File: src/rtl/audio_mem_scheduler.sv
// Record/playback sequencer and single-port arbiter for the shared audio BRAM.
// Owns mode FSM, BRAM address/we/din generation, recorded length and read pipeline.
module audio_mem_scheduler #(
    parameter int ADDR_W = 10,
    parameter int DATA_W = 32,
    parameter int DEPTH  = 1024
) (
    input  logic              clk,
    input  logic              reset,
    input  logic              rec_btn,
    input  logic              play_btn,
    input  logic              wr_req,
    input  logic [DATA_W-1:0] wr_data,
    output logic              wr_ack,
    input  logic              rd_req,
    output logic              rd_ack,
    output logic [DATA_W-1:0] rd_data,
    output logic [ADDR_W-1:0] bram_addr,
    output logic [3:0]        bram_we,
    output logic [DATA_W-1:0] bram_din,
    input  logic [DATA_W-1:0] bram_dout,
    output logic              recording,
    output logic              playing,
    output logic              mem_full,
    output logic [ADDR_W:0]   rec_len
);

    typedef enum logic [1:0] {IDLE, REC, PLAY, DRAIN} state_t;

    localparam logic [ADDR_W:0] DEPTH_L = (ADDR_W+1)'(DEPTH);

    state_t            state, next_state;
    logic              rec_q, play_q, rec_edge, play_edge;
    logic [ADDR_W-1:0] wr_ptr, rd_ptr;
    logic [ADDR_W:0]   len_q;
    logic              wr_blank, rd_done;
    logic [1:0]        vld_pipe;
    logic              wr_accept, rd_accept, rd_busy, rd_last;

    // A read stays outstanding from accept through its ack cycle.
    assign rd_busy   = (|vld_pipe) | rd_ack;
    assign wr_accept = (state == REC) && wr_req && !wr_ack && !wr_blank && (len_q < DEPTH_L);
    assign rd_accept = (state == PLAY) && rd_req && !rd_busy && !rd_done;
    assign rd_last   = vld_pipe[1] && rd_done;

    always_ff @(posedge clk) begin
        if (reset) state <= IDLE;
        else       state <= next_state;
    end

    always_comb begin
        next_state = state;
        unique case (state)
            IDLE: begin
                if (rec_edge)                           next_state = REC;
                else if (play_edge && len_q != '0)      next_state = PLAY;
            end
            REC: begin
                if (rec_edge || (wr_accept && len_q == DEPTH_L - 1'b1)) next_state = IDLE;
            end
            PLAY: begin
                if (rd_last)        next_state = IDLE;
                else if (play_edge) next_state = DRAIN;
            end
            DRAIN: begin
                if (vld_pipe == '0) next_state = IDLE;
            end
            default: next_state = IDLE;
        endcase
    end

    always_comb begin
        recording = (state == REC);
        playing   = (state == PLAY);
        mem_full  = (len_q == DEPTH_L);
        rec_len   = len_q;
    end

    always_ff @(posedge clk) begin
        if (reset) begin
            rec_q     <= 1'b0;
            play_q    <= 1'b0;
            rec_edge  <= 1'b0;
            play_edge <= 1'b0;
            wr_ptr    <= '0;
            rd_ptr    <= '0;
            len_q     <= '0;
            wr_blank  <= 1'b0;
            rd_done   <= 1'b0;
            vld_pipe  <= '0;
            wr_ack    <= 1'b0;
            rd_ack    <= 1'b0;
            rd_data   <= '0;
            bram_addr <= '0;
            bram_we   <= 4'h0;
            bram_din  <= '0;
        end else begin
            rec_q     <= rec_btn;
            play_q    <= play_btn;
            rec_edge  <= rec_btn & ~rec_q;
            play_edge <= play_btn & ~play_q;

            wr_ack   <= wr_accept;
            wr_blank <= wr_ack;
            bram_we  <= wr_accept ? 4'hF : 4'h0;

            // Read pipe: addr issue -> BRAM latency -> capture with ack.
            vld_pipe <= {vld_pipe[0], rd_accept};
            rd_ack   <= vld_pipe[1];
            if (vld_pipe[1]) rd_data <= bram_dout;

            if (wr_accept) begin
                bram_addr <= wr_ptr;
                bram_din  <= wr_data;
                wr_ptr    <= wr_ptr + 1'b1;
                len_q     <= len_q + 1'b1;
            end else if (rd_accept) begin
                bram_addr <= rd_ptr;
                rd_ptr    <= rd_ptr + 1'b1;
                // Pointer may wrap at full depth, so remember the last issue explicitly.
                if ({1'b0, rd_ptr} == len_q - 1'b1) rd_done <= 1'b1;
            end

            if (state == IDLE && next_state == REC) begin
                wr_ptr <= '0;
                len_q  <= '0;
            end
            if (state == IDLE && next_state == PLAY) begin
                rd_ptr  <= '0;
                rd_done <= 1'b0;
            end
        end
    end

endmodule

File: config.mk
export PLATFORM = asap7
export DESIGN_NAME = audio_mem_scheduler
export DESIGN_NICKNAME = d
export VERILOG_FILES = /design/src/rtl/audio_mem_scheduler.sv
export SDC_FILE = /design/constraint.sdc
export NUM_CORES = 1
export LEC_CHECK = 0
export ABC_AREA = 0
export BUFFER_PORTS_ARGS = -buffer_cell BUFx4_ASAP7_75t_R
export CAP_MARGIN = 15
export CORE_ASPECT_RATIO = 1.5
export CORE_MARGIN = 1.5
export CORE_UTILIZATION = 48
export CORNER = TC
export CTS_CLUSTER_DIAMETER = 5
export CTS_CLUSTER_SIZE = 40
export DETAILED_ROUTE_END_ITERATION = 12
export MAX_ROUTING_LAYER = M5
export PLACE_DENSITY_LB_ADDON = 0.12
export SYNTH_ARGS = -nofsm -noshare
export SYNTH_HDL_FRONTEND = slang
export SYNTH_SLANG_ARGS = --single-unit
export TNS_END_PERCENT = 1
File: constraint.sdc
# times in ps, capacitances in fF
create_clock -name clk -period 275 [get_ports clk]
set_input_delay 55 -clock clk [delete_from_list [all_inputs] [get_ports clk]]
set_output_delay 55 -clock clk [all_outputs]
set_load 0.5 [all_outputs]
Yosys cells after proc, flatten, opt, wreduce, memory -nomap -nowiden
Cells that the tools add are included.
{ "op_classes": {"n_addsub": 4, "mul": 0, "div": 0, "magnitude_cmp": 1, "n_eq_ne": 8, "n_shift": 0, "mux": 10, "n_bitwise": 6, "n_reduce_logical": 26} }
{ "op_table": {"columns": ["operator", "count"], "rows": [
  ["adder 10 x 1 -> 10 bit (second input constant)", 2],
  ["2-to-1 mux 10 bit", 2],
  ["logical AND 1 bit", 12],
  ["2-to-1 mux 2 bit", 6],
  ["adder 11 x 1 -> 11 bit (second input constant)", 1],
  ["== test 10 x 11 -> 1 bit", 1],
  ["== test 11 x 10 -> 1 bit (second input constant)", 1],
  ["== test 11 bit (second input constant)", 1],
  ["< comparator 11 bit (second input constant)", 1],
  ["nonzero test 11 bit", 1],
  ["subtractor 11 x 1 -> 11 bit (second input constant)", 1],
  ["case mux 2 bit (4 select lines)", 1],
  ["== test 2 bit (second input constant)", 3],
  ["OR reduction 2 bit", 3],
  ["== test 2 x 1 -> 1 bit (second input constant)", 2],
  ["logical NOT 1 bit", 4],
  ["logical NOT 2 bit", 2],
  ["2-to-1 mux 4 bit", 1],
  ["inverter 1 bit", 3],
  ["AND reduction 3 bit", 1],
  ["AND 1 bit", 2],
  ["AND reduction 2 bit", 1],
  ["nonzero test 2 bit", 1],
  ["logical OR 1 bit", 1],
  ["OR 1 bit", 1]
]} }
{ "word_totals": {"register_bits": 121, "latchBits": 0, "ram_bits": 0, "mem_bits_ro": 0, "inputBits": 70, "out_inout_bits": 94, "n_memories": 0} }

Longest topological paths before layout
Gate-level depths: netlist of the first run.
{ "depth": {"ltp_word": 12, "depth_mapped": 8, "depth_no_buf": 6} }

Worst setup path after synthesis of the first run
No wires, ideal clock.
{ "synth_path": {"path_kind": "register to register", "start": "register state[1]", "end": "register wr_ptr[6]", "setup_ps": 17.2, "arrival_ps": 294.5, "setup_slack_ps": -36.7, "path_stages_with_launch": 7, "n_path_buf": 0, "period_less_slack_ps": 311.7, "path_cell_list": "DFFHQNx1 INVx1 OR5x1 OR4x1 OR4x1 XOR2x2 AND2x2"} }
{ "synth_via": {"elab_chain_len": 12, "word_cells_on_any_way": 20, "cone_classes": "eq/ne (4); mux (7); reduce/logical (9)"} }
{ "synth_lines": {"columns": ["element", "line", "source"], "rows": [
  ["start, declared", "32", "state_t state, next_state;"],
  ["start signal, assigned", "48", "else state <= next_state;"],
  ["== test 2 x 1 -> 1 bit", "42, 53", null],
  ["logical AND 1 bit (4 in series)", "42", "assign wr_accept = (state == REC) && wr_req && !wr_ack && !wr_blank && (len_q < DEPTH_L);"],
  ["logical AND 1 bit", "59", "if (rec_edge || (wr_accept && len_q == DEPTH_L - 1'b1)) next_state = IDLE;"],
  ["logical OR 1 bit", "59", null],
  ["2-to-1 mux 2 bit", "59", null],
  ["case mux 2 bit (4 select lines)", "53", "unique case (state)"],
  ["== test 2 x 1 -> 1 bit", "124", "if (state == IDLE && next_state == REC) begin"],
  ["logical AND 1 bit", "124", null],
  ["OR reduction 2 bit (no line)", null, null],
  ["end signal, assigned", "115", "wr_ptr <= wr_ptr + 1'b1;"],
  ["end, declared", "34", "logic [ADDR_W-1:0] wr_ptr, rd_ptr;"]
]} }
Parallel ways exist; a longest one is shown, timed or not.
A chain may end at the register's enable or synchronous reset.

Worst setup path after layout of the first run
{ "layout_path": {"start": "register len_q[1] (netlist: rec_len[1])", "end": "output port mem_full"} }
{ "layout_via": {"elab_chain_len": 1} }
{ "layout_lines": {"columns": ["element", "line", "source"], "rows": [
  ["start, declared", "35", "logic [ADDR_W:0] len_q;"],
  ["start signal, assigned", "116", "len_q <= len_q + 1'b1;"],
  ["== test 11 bit", "75", "mem_full = (len_q == DEPTH_L);"],
  ["end, declared", "24", "output logic mem_full,"]
]} }
Every way passes these cells.

==> impl_metrics.py, run 1 <==
metrics = {
    "power": {
        "fin_total_pwr_uw": 1220,
        "power_density_nw_per_um2": 11800,
        "ir_drop_mv": 6.97,
        "p_leak_uw": 0.120,
    },
    "critical_path": {
        "crit_path_end_kind": "output port",
        "crit_end": "mem_full",
        "timing.rr.start": "bram_we[2]",
        "worstReg2RegEnd": "wr_ptr[6]",
        "cp_max_fo": 2,
        "worstPathArrival_ps": 281,
        "reg2regPathDepth": 6,
        "reg2reg_slack_ps": -41,
        "crit_type": "reg2out",
        "cp-startpoint": "rec_len[1]",
        "cp-start-kind": "flip-flop",
        "worst-endpoint-required_ps": 220,
    },
    "sta": {
        "timing.fmax_mhz": 2970,
        "fin_ws_ps": -61.5,
        "timing.hold.ws_ps": 11.7,
        "fin_crit_ps": 336,
        "rsz0062_at_grt": "true",
        "slew_headroom_pct": 55.8,
        "hold_viol": 0,
        "fin_crit_sh_pct": 122,
        "setup_viol": 25,
        "drv_slew": 0,
        "fin_worst_skew_ps": 5.27,
        "tightest_slew_ps": 141,
    },
    "finish": {
        "nets": 838,
        "antenna_cells": 0,
        "layout-drive-gt1-share_pct": 49.7,
        "utilization_pct": 67.2,
        "final_cells": 893,
        "syn_to_final_growth_pct": 38.3,
        "final_common_cell": "BUFx4",
        "final_cell_mix": "BUFx4, DFFHQNx1, INVx1",
    },
    "floorplanning": {
        "core-area_sq_um": 153,
        "die_w_um": 13.2,
        "start_util_pct": 48.6,
        "die_area_sq_um": 241,
        "num_io_pins": 164,
        "die_h_um": 18.3,
        "num_rows": 56,
    },
    "detailed_routing": {
        "ant_nets": 0,
        "drc": 0,
        "post_drt_wl_per_cell_um": 1.86,
        "drt_iter0_drc": 154,
        "vias": 5487,
        "dr.pass1.iters": 4,
        "viasPerCell": 6.14,
        "drt_wl_total_um": 1660,
    },
    "yosys": {
        "synth.top_cells.by_area": "DFFHQNx1, OA211x2, NAND2x1",
        "ys.warnings.count": 1,
        "synth_fp_nets": 643,
        "ys_seq_elements": 117,
        "synth.distinct_cells": 26,
        "yosys.area.top_type": "DFFHQNx1",
        "syn_inst": 573,
        "synth_seq_area_share_pct": 45.7,
        "yosysTopAreaCellShare_pct": 45.7,
        "synth.avg_cell_area_sq_um": 0.130,
        "synth_area_sq_um": 74.6,
    },
    "status": {
        "outcome": "finished with violations",
        "violations": "negative setup slack",
    },
    "placement": {
        "hpwl_um": 1270,
        "dp_slack_ps": -53.1,
        "place_inst": 852,
        "portBuffers": 163,
        "globalplace.congestion": 0.595,
    },
    "cts": {
        "cts_tree": "done",
        "clkTransAtPathRegs_ps": 15,
        "cts.sinks": 117,
        "clk_latency_ps": 82,
        "cts_buffers": 17,
        "ctsLongestPathBuffers": 2,
        "cts_max_level": 4,
        "clock-root-buffer": "BUFx4",
    },
    "global_routing": {
        "grt_overflow": 0,
        "grt_pass1_wl_um": 2640,
        "grt_max_degree": 74,
        "globalRouteTotalUtil_pct": 10.9,
        "grt_pass1_vias": 5445,
    },
    "job": {
        "maxCapViolations": 0,
    },
    "hold_path": {
        "min_from": "bram_dout[12]",
        "hp-class": "in2reg",
    },
}
-- registers in the layout (all words and copies together), names as in the netlist, 2 cells and up --
signal,flops
bram_addr,10
vld_pipe,2
rec_len,11
rd_data,32
bram_din,32
state,2
rd_ptr,10
wr_ptr,10
-- through the flow --
stage | instance area (sq um) | TNS [ps]
CTS | 102 | -657
finish | 103 | -354
global route | 103 | -742
floorplan | 74.6 | -387
detailed placement | 95.6 | -2097
global placement | 95.6 | -1983
-- cells in the mapped netlist --
cell / number
INVx3: 1
NAND2x1: 84
XNOR2x2: 13
NAND3x1: 1
AND4x1: 4
BUFx2: 40
OR3x1: 12
OAI21x1: 8
XOR2x2: 11
OA211x2: 67
AND5x1: 4
OAI22x1: 9
DFFHQNx1: 117
XNOR2x1: 1
NOR2x1: 8
AO221x1: 1
AND3x1: 38
OA21x2: 11
AOI21x1: 2
BUFx3: 4
OR5x1: 3
AND2x2: 17
AO21x1: 5
OR4x1: 11
OR2x2: 6
INVx1: 95
-- cell families (layout without fill, tap and decap cells) --
kind of cell / after synthesis / count (layout) / synth area share, %
compound gates: 103 / 103 / 16.1
buf+inv: 140 / 348 / 10.0
simple gates: 188 / 188 / 22.7
xor+xnor: 25 / 25 / 5.40
flops: 117 / 117 / 45.7
-- worst max-delay path: stages (launching register included) --
cell and delay (ps):
DFFHQNx1 56, AND4x2 40, AND3x1 29, AND4x1 37
AND2x2 23, BUFx6f 15
-- power by group --
group | switching, uW | total (uW) | internal [uW] | leakage [uW]
sequential | 6.02 | 525 | 519 | 0.0257
clock | 223 | 606 | 383 | 0.00814
combinational | 32.6 | 90.0 | 57.3 | 0.0864
total | 261 | 1220 | 960 | 0.120
-- worst min path at each step --
stage	end	slack, ps	cells after the start
global route	rd_data[12]	6	2
global placement	play_edge	49	1
CTS	rd_data[12]	10	2
floorplan	play_edge	48	1
detailed placement	rec_edge	50	1
finish	rd_data[12]	12	2
-- routing by layer --
metal / track usage, % / part of all wire, % / up-vias / routed length [um]
M1: - / - / 2261 / -
M2: 16.3 / 35 / 2823 / 589
M3: 16.3 / 48 / 295 / 796
M4: 3.56 / 8.0 / 108 / 133
M5: 5.17 / 8.5 / 0 / 142
M6: - / 0 / 0 / 0
M7: - / 0 / - / 0
-- what timing repair did --
| action | CTS | global route |
|---|---|---|
| setup buffers | 3 | 3 |
| resized for setup | 9 | 34 |
| endpoints found under the hold margin | 6 | 0 |
| endpoints found under the setup margin | 64 | 76 |
| hold buffers | 3 | 0 |
| pin swaps | 15 | 10 |
-- cell type report --
type	count	area [sq um]
sequential	117	34.1
timing repair buffer	220	22.6
multi-input combinational	316	33.2
tap	112	3.27
inverter	96	4.42
clock buffer	24	4.91
fill	788	50.4
clock inverter	8	0.685
Power figures use the tool's default switching activity.
==> inputs of run 2 (changes only) <==
--- a/config.mk
+++ b/config.mk
@@ -10,7 +10,7 @@
 export CAP_MARGIN = 15
 export CORE_ASPECT_RATIO = 1.5
 export CORE_MARGIN = 1.5
-export CORE_UTILIZATION = 48
+export CORE_UTILIZATION = 57
 export CORNER = TC
 export CTS_CLUSTER_DIAMETER = 5
 export CTS_CLUSTER_SIZE = 40
==> constraint.sdc (replaced) <==
# times in ps, capacitances in fF
create_clock -name clk -period 390 [get_ports clk]
set_input_delay 78 -clock clk [delete_from_list [all_inputs] [get_ports clk]]
set_output_delay 78 -clock clk [all_outputs]
set_load 0.5 [all_outputs]
==> run 2 against run 1 <==
Effect of this change: the run now ends clean; via count fell by 3.5%; power fell by 30%; sequential power fell by 29%; register-to-register slack improved by 82 ps; count of clock-buffer cells in the layout rose by 4; clock power fell by 30%; utilization rose by 9.4 points; design area fell by 5.0%; die area fell by 13%; global-route usage rose by 1.2 points; critical path type unchanged.
==> impl_metrics.py, run 2 (synthesized netlist as in run 1, its figures left out) <==
metrics = {
    "detailed_routing": {
        "drt_wl_total_um": 1600,
        "dr.pass1.iters": 4,
        "viasPerCell": 6.31,
        "post_drt_wl_per_cell_um": 1.90,
        "drc": 0,
        "ant_nets": 0,
        "drt_iter0_drc": 177,
        "vias": 5294,
    },
    "cts": {
        "clkTransAtPathRegs_ps": 14,
        "cts_max_level": 4,
        "cts_tree": "done",
        "clock-root-buffer": "BUFx4",
        "cts.sinks": 117,
        "cts_buffers": 17,
        "clk_latency_ps": 81,
        "ctsLongestPathBuffers": 2,
    },
    "status": {
        "outcome": "finished, final reports clean",
    },
    "power": {
        "fin_total_pwr_uw": 853,
        "ir_drop_mv": 3.78,
        "power_density_nw_per_um2": 8710,
        "p_leak_uw": 0.108,
    },
    "sta": {
        "rsz0062_at_grt": "false",
        "setup_viol": 0,
        "hold_viol": 0,
        "drv_slew": 0,
        "fin_worst_skew_ps": 6.01,
        "timing.fmax_mhz": 2670,
        "slew_headroom_pct": 32.9,
        "fin_crit_sh_pct": 96.0,
        "tightest_slew_ps": 215,
        "fin_setup_tns_ps": 0,
        "fin_crit_ps": 374,
    },
    "critical_path": {
        "crit_path_end_kind": "output port",
        "reg2regPathDepth": 6,
        "crit_top_cell": "AND2x2",
        "crit_type": "reg2out",
        "cp_slowest_cell": "DFFHQNx2",
        "cp_max_fo": 6,
        "worst-endpoint-required_ps": 312,
        "worstPathArrival_ps": 296,
        "cp_cell_sequence": "AND2x2 -> AND3x1 -> AND4x1 -> AND2x2 -> BUFx4",
        "max_stage_delay_ps": 69,
        "cp-start-kind": "flip-flop",
    },
    "global_routing": {
        "grt_max_degree": 69,
        "grt_overflow": 0,
        "grt_pass1_wl_um": 2500,
        "globalRouteTotalUtil_pct": 12.1,
        "grt_pass1_vias": 5195,
    },
    "finish": {
        "stdcell_area_sq_um": 97.9,
        "layout-drive-gt1-share_pct": 46.1,
        "nFillCells": 682,
        "antenna_cells": 0,
        "final_common_cell": "BUFx4",
        "syn_to_final_growth_pct": 31.3,
        "utilization_pct": 76.6,
        "final_cells": 839,
        "nets": 794,
        "final_cell_mix": "BUFx4, DFFHQNx1, INVx1",
    },
    "floorplanning": {
        "die_w_um": 12.3,
        "num_io_pins": 164,
        "start_util_pct": 58.3,
        "die_area_sq_um": 210,
        "die_h_um": 17.0,
        "core-area_sq_um": 128,
        "num_rows": 51,
    },
    "placement": {
        "globalplace.congestion": 0.578,
        "placed_cell_area_sq_um": 92.0,
        "place_inst": 803,
        "portBuffers": 163,
        "hpwl_um": 1220,
    },
    "hold_path": {
        "min_path_cells": 2,
        "hp-class": "in2reg",
    },
    "job": {
        "maxCapViolations": 0,
    },
}
## run 2: path summary, 6_finish.rpt
path                from         to  slack, ps
min             play_btn  play_edge         22
max reg2reg  rec_len[10]  wr_ptr[8]         41
max           rec_len[5]   mem_full         16
min reg2reg       play_q  play_edge         50
## run 2: area by class of cell
cell class / count / area (sq um) / area share (%)
Clock buffer: 28 / 5.28 / 5.39
Sequential cell: 117 / 34.2 / 34.9
Tap cell: 102 / 2.97 / 3.04
Inverter: 96 / 4.24 / 4.33
Timing Repair Buffer: 176 / 18.0 / 18.4
Multi-Input combinational cell: 316 / 33.0 / 33.7
Clock inverter: 4 / 0.292 / 0.298
## run 2: through the flow
step / worst slack [ps] / hold WS [ps]
finish: 15.8 / 21.5
global route: 4.60 / 17.8
CTS: 6.86 / 19.5
detailed placement: 20.5 / 49.9
global placement: 23.1 / 49.1
floorplan: 72.0 / 48.3
## run 2: worst max-delay path, delay by kind of cell, from the launching register on
kind | cells | cell delay [ps]
and+or+nand+nor | 4 | 123
DFF | 1 | 69
buffers and inverters | 1 | 22
## run 2: routing by layer
metal,global-route usage (%),wire [um]
M2,17.6,548
M3,19.1,795
M4,4.02,139
M5,4.81,115
M6,-,0
M7,-,0
## run 2: power by group
group / leakage [uW] / internal, uW / switching, uW
Clock: 0.00807 / 278 / 145
Sequential: 0.0259 / 367 / 4.48
Combinational: 0.0744 / 37.9 / 21.9
Total: 0.108 / 682 / 171
## run 2: timing repair
item,in CTS,in global routing
hold buffers,0,0
pin swaps,0,1
setup buffers,1,3
setup endpoints to repair,1,1
gates cloned,0,0
resized for setup,3,1
==> inputs of run 3 (changes only) <==
--- a/config.mk
+++ b/config.mk
@@ -10,7 +10,7 @@
 export CAP_MARGIN = 15
 export CORE_ASPECT_RATIO = 1.5
 export CORE_MARGIN = 1.5
-export CORE_UTILIZATION = 57
+export CORE_UTILIZATION = 37
 export CORNER = TC
 export CTS_CLUSTER_DIAMETER = 5
 export CTS_CLUSTER_SIZE = 40
==> constraint.sdc (replaced) <==
# times in ps, capacitances in fF
create_clock -name clk -period 390 [get_ports clk]
set_input_delay 78 -clock clk [delete_from_list [all_inputs] [get_ports clk]]
set_output_delay 78 -clock clk [all_outputs]
set_load 10 [all_outputs]
==> run 3 against run 2 <==
Effect of this change: routed wire length increased by 4.2%; combinational power increased by 33%; global-route usage fell by 3.1 points; utilization is 26 points lower; first-iteration DRC count decreased by 46%; register-to-register slack better by 7 ps; final cell count increased by 2.9%; worst setup slack worse by 1.2 ps; hold slack worse by 2.3 ps; count of clock-buffer cells in the layout decreased by 6; maximum frequency down 0.33%; non-clock buffer count unchanged; largest cell class unchanged.
==> impl_metrics.py, run 3 (synthesized netlist as in run 1, its figures left out) <==
metrics = {
    "status": {
        "outcome": "finished, final reports clean",
    },
    "detailed_routing": {
        "post_drt_wl_per_cell_um": 1.93,
        "drt_iter0_drc": 96,
        "viasPerCell": 6.11,
        "drc": 0,
        "ant_nets": 0,
        "vias": 5269,
        "drt_wl_total_um": 1670,
        "dr.pass1.iters": 3,
    },
    "power": {
        "fin_total_pwr_uw": 916,
        "p_sw_uw": 213,
        "p_leak_uw": 0.109,
        "power_density_nw_per_um2": 9230,
        "seq_power_share_pct": 40.4,
        "swShare_pct": 23.3,
        "ir_drop_mv": 3.30,
        "combPwrFrac_pct": 8.7,
        "p_int_uw": 702,
        "p_clk_share_pct": 50.9,
    },
    "finish": {
        "syn_to_final_growth_pct": 33.0,
        "antenna_cells": 0,
        "layout-drive-gt1-share_pct": 45.7,
        "stdcell_area_sq_um": 99.2,
        "final_common_cell": "BUFx4",
        "nFillCells": 1016,
        "nets": 794,
        "final_cell_mix": "BUFx4, DFFHQNx1, INVx1",
    },
    "global_routing": {
        "grt_max_degree": 69,
        "grt_pass1_vias": 5286,
        "busiest_layer": "M2",
        "globalRouteTotalUtil_pct": 8.98,
        "m3_usage_pct": 13.1,
        "grt_overflow": 0,
        "groute.layer.m4.usage_pct": 3.56,
        "m2_usage_pct": 13.1,
        "grt_pass1_wl_um": 2580,
    },
    "critical_path": {
        "crit_family": "simple AND/OR/NAND/NOR gates",
        "reg2regPathDepth": 6,
        "worstReg2RegEnd": "wr_ptr[8]",
        "worst-endpoint-required_ps": 312,
        "timing.rr.start": "state[1]",
        "critical_path_depth": 5,
        "reg2reg_slack_ps": 49,
        "crit_end": "mem_full",
        "cp_slowest_cell": "DFFHQNx1",
        "max_stage_delay_ps": 54,
        "crit_path_end_kind": "output port",
        "cp_max_fo": 2,
        "cp-startpoint": "rec_len[0]",
        "path_buf_inv": 1,
        "cp-start-kind": "flip-flop",
        "cp_cell_sequence": "AND4x2 -> AND3x1 -> AND4x1 -> AND2x2 -> BUFx4f",
        "crit_type": "reg2out",
        "worstPathArrival_ps": 297,
    },
    "sta": {
        "tightest_slew_ps": 210,
        "fin_setup_tns_ps": 0,
        "hold_viol": 0,
        "rsz0062_at_grt": "false",
        "drv_slew": 0,
        "fin_crit_sh_pct": 96.3,
        "fin_crit_ps": 375,
        "slew_headroom_pct": 34.3,
        "fin_ws_ps": 14.5,
        "fin_worst_skew_ps": 5.49,
        "setup_viol": 0,
        "timing.fmax_mhz": 2660,
    },
    "cts": {
        "clock-root-buffer": "BUFx4",
        "ctsLongestPathBuffers": 2,
        "cts_buffers": 17,
        "clkTransAtPathRegs_ps": 15,
        "hold_buffers": 0,
        "cts_max_level": 4,
        "cts.sinks": 117,
        "clk_latency_ps": 83,
        "cts_tree": "done",
    },
    "placement": {
        "portBuffers": 163,
        "globalplace.congestion": 0.573,
        "dp_slack_ps": 23.5,
        "hpwl_um": 1260,
        "placed_cell_area_sq_um": 92.7,
    },
    "hold_path": {
        "hp-class": "in2reg",
    },
    "floorplanning": {
        "die_w_um": 14.6,
        "num_rows": 63,
        "start_util_pct": 37.9,
        "core-area_sq_um": 197,
        "die_area_sq_um": 297,
        "num_io_pins": 164,
        "die_h_um": 20.4,
    },
    "job": {
        "maxCapViolations": 0,
    },
}
## run 3: worst min-delay path by stage
stage                        start        end  slack (ps)  depth (start not counted)
final                     play_btn  play_edge          19                          2
after floorplan             play_q  play_edge          48                          1
after global routing      play_btn  play_edge          14                          2
after detailed placement    play_q  play_edge          50                          1
after global placement      play_q  play_edge          49                          1
after CTS                 play_btn  play_edge          17                          2
## run 3: power groups by stage
stage               clock, uW  sequential, uW  combinational (uW)
global placement            0             381                79.4
floorplan                   0             381                50.2
CTS                       473             370                80.5
global route              484             370                83.0
finish                    466             370                79.7
detailed placement          0             381                79.9
## run 3: stage by stage
stage | utilization, % | hold WS (ps) | cells
after detailed placement | 47.1 | 49.7 | 829
final | 50.5 | 19.2 | 863
after global routing | 50.5 | 14.1 | 863
after CTS | 50.5 | 16.9 | 863
after floorplan | - | 48.3 | 573
after global placement | 47.1 | 49.1 | 829
## run 3: area by class of cell
type | count | area (sq um) | share of cell area (%)
Tap cell | 126 | 3.67 | 3.70
Inverter | 96 | 4.24 | 4.28
Clock inverter | 10 | 1.11 | 1.12
Sequential cell | 117 | 34.1 | 34.4
Clock buffer | 22 | 5.23 | 5.28
Timing Repair Buffer | 176 | 17.8 | 18.0
Multi-Input combinational cell | 316 | 33.0 | 33.2
## run 3: timing repair
action                                  CTS  global route
setup buffers                             2             0
pin swaps                                 1             0
endpoints found under the setup margin    1             1
gates resized for setup                   1             1
## run 3: layer usage
layer	routed length (um)	vias up
M6	0	0
M5	150	0
M3	763	289
M1	-	2173
M7	0	-
M2	597	2701
M4	154	106
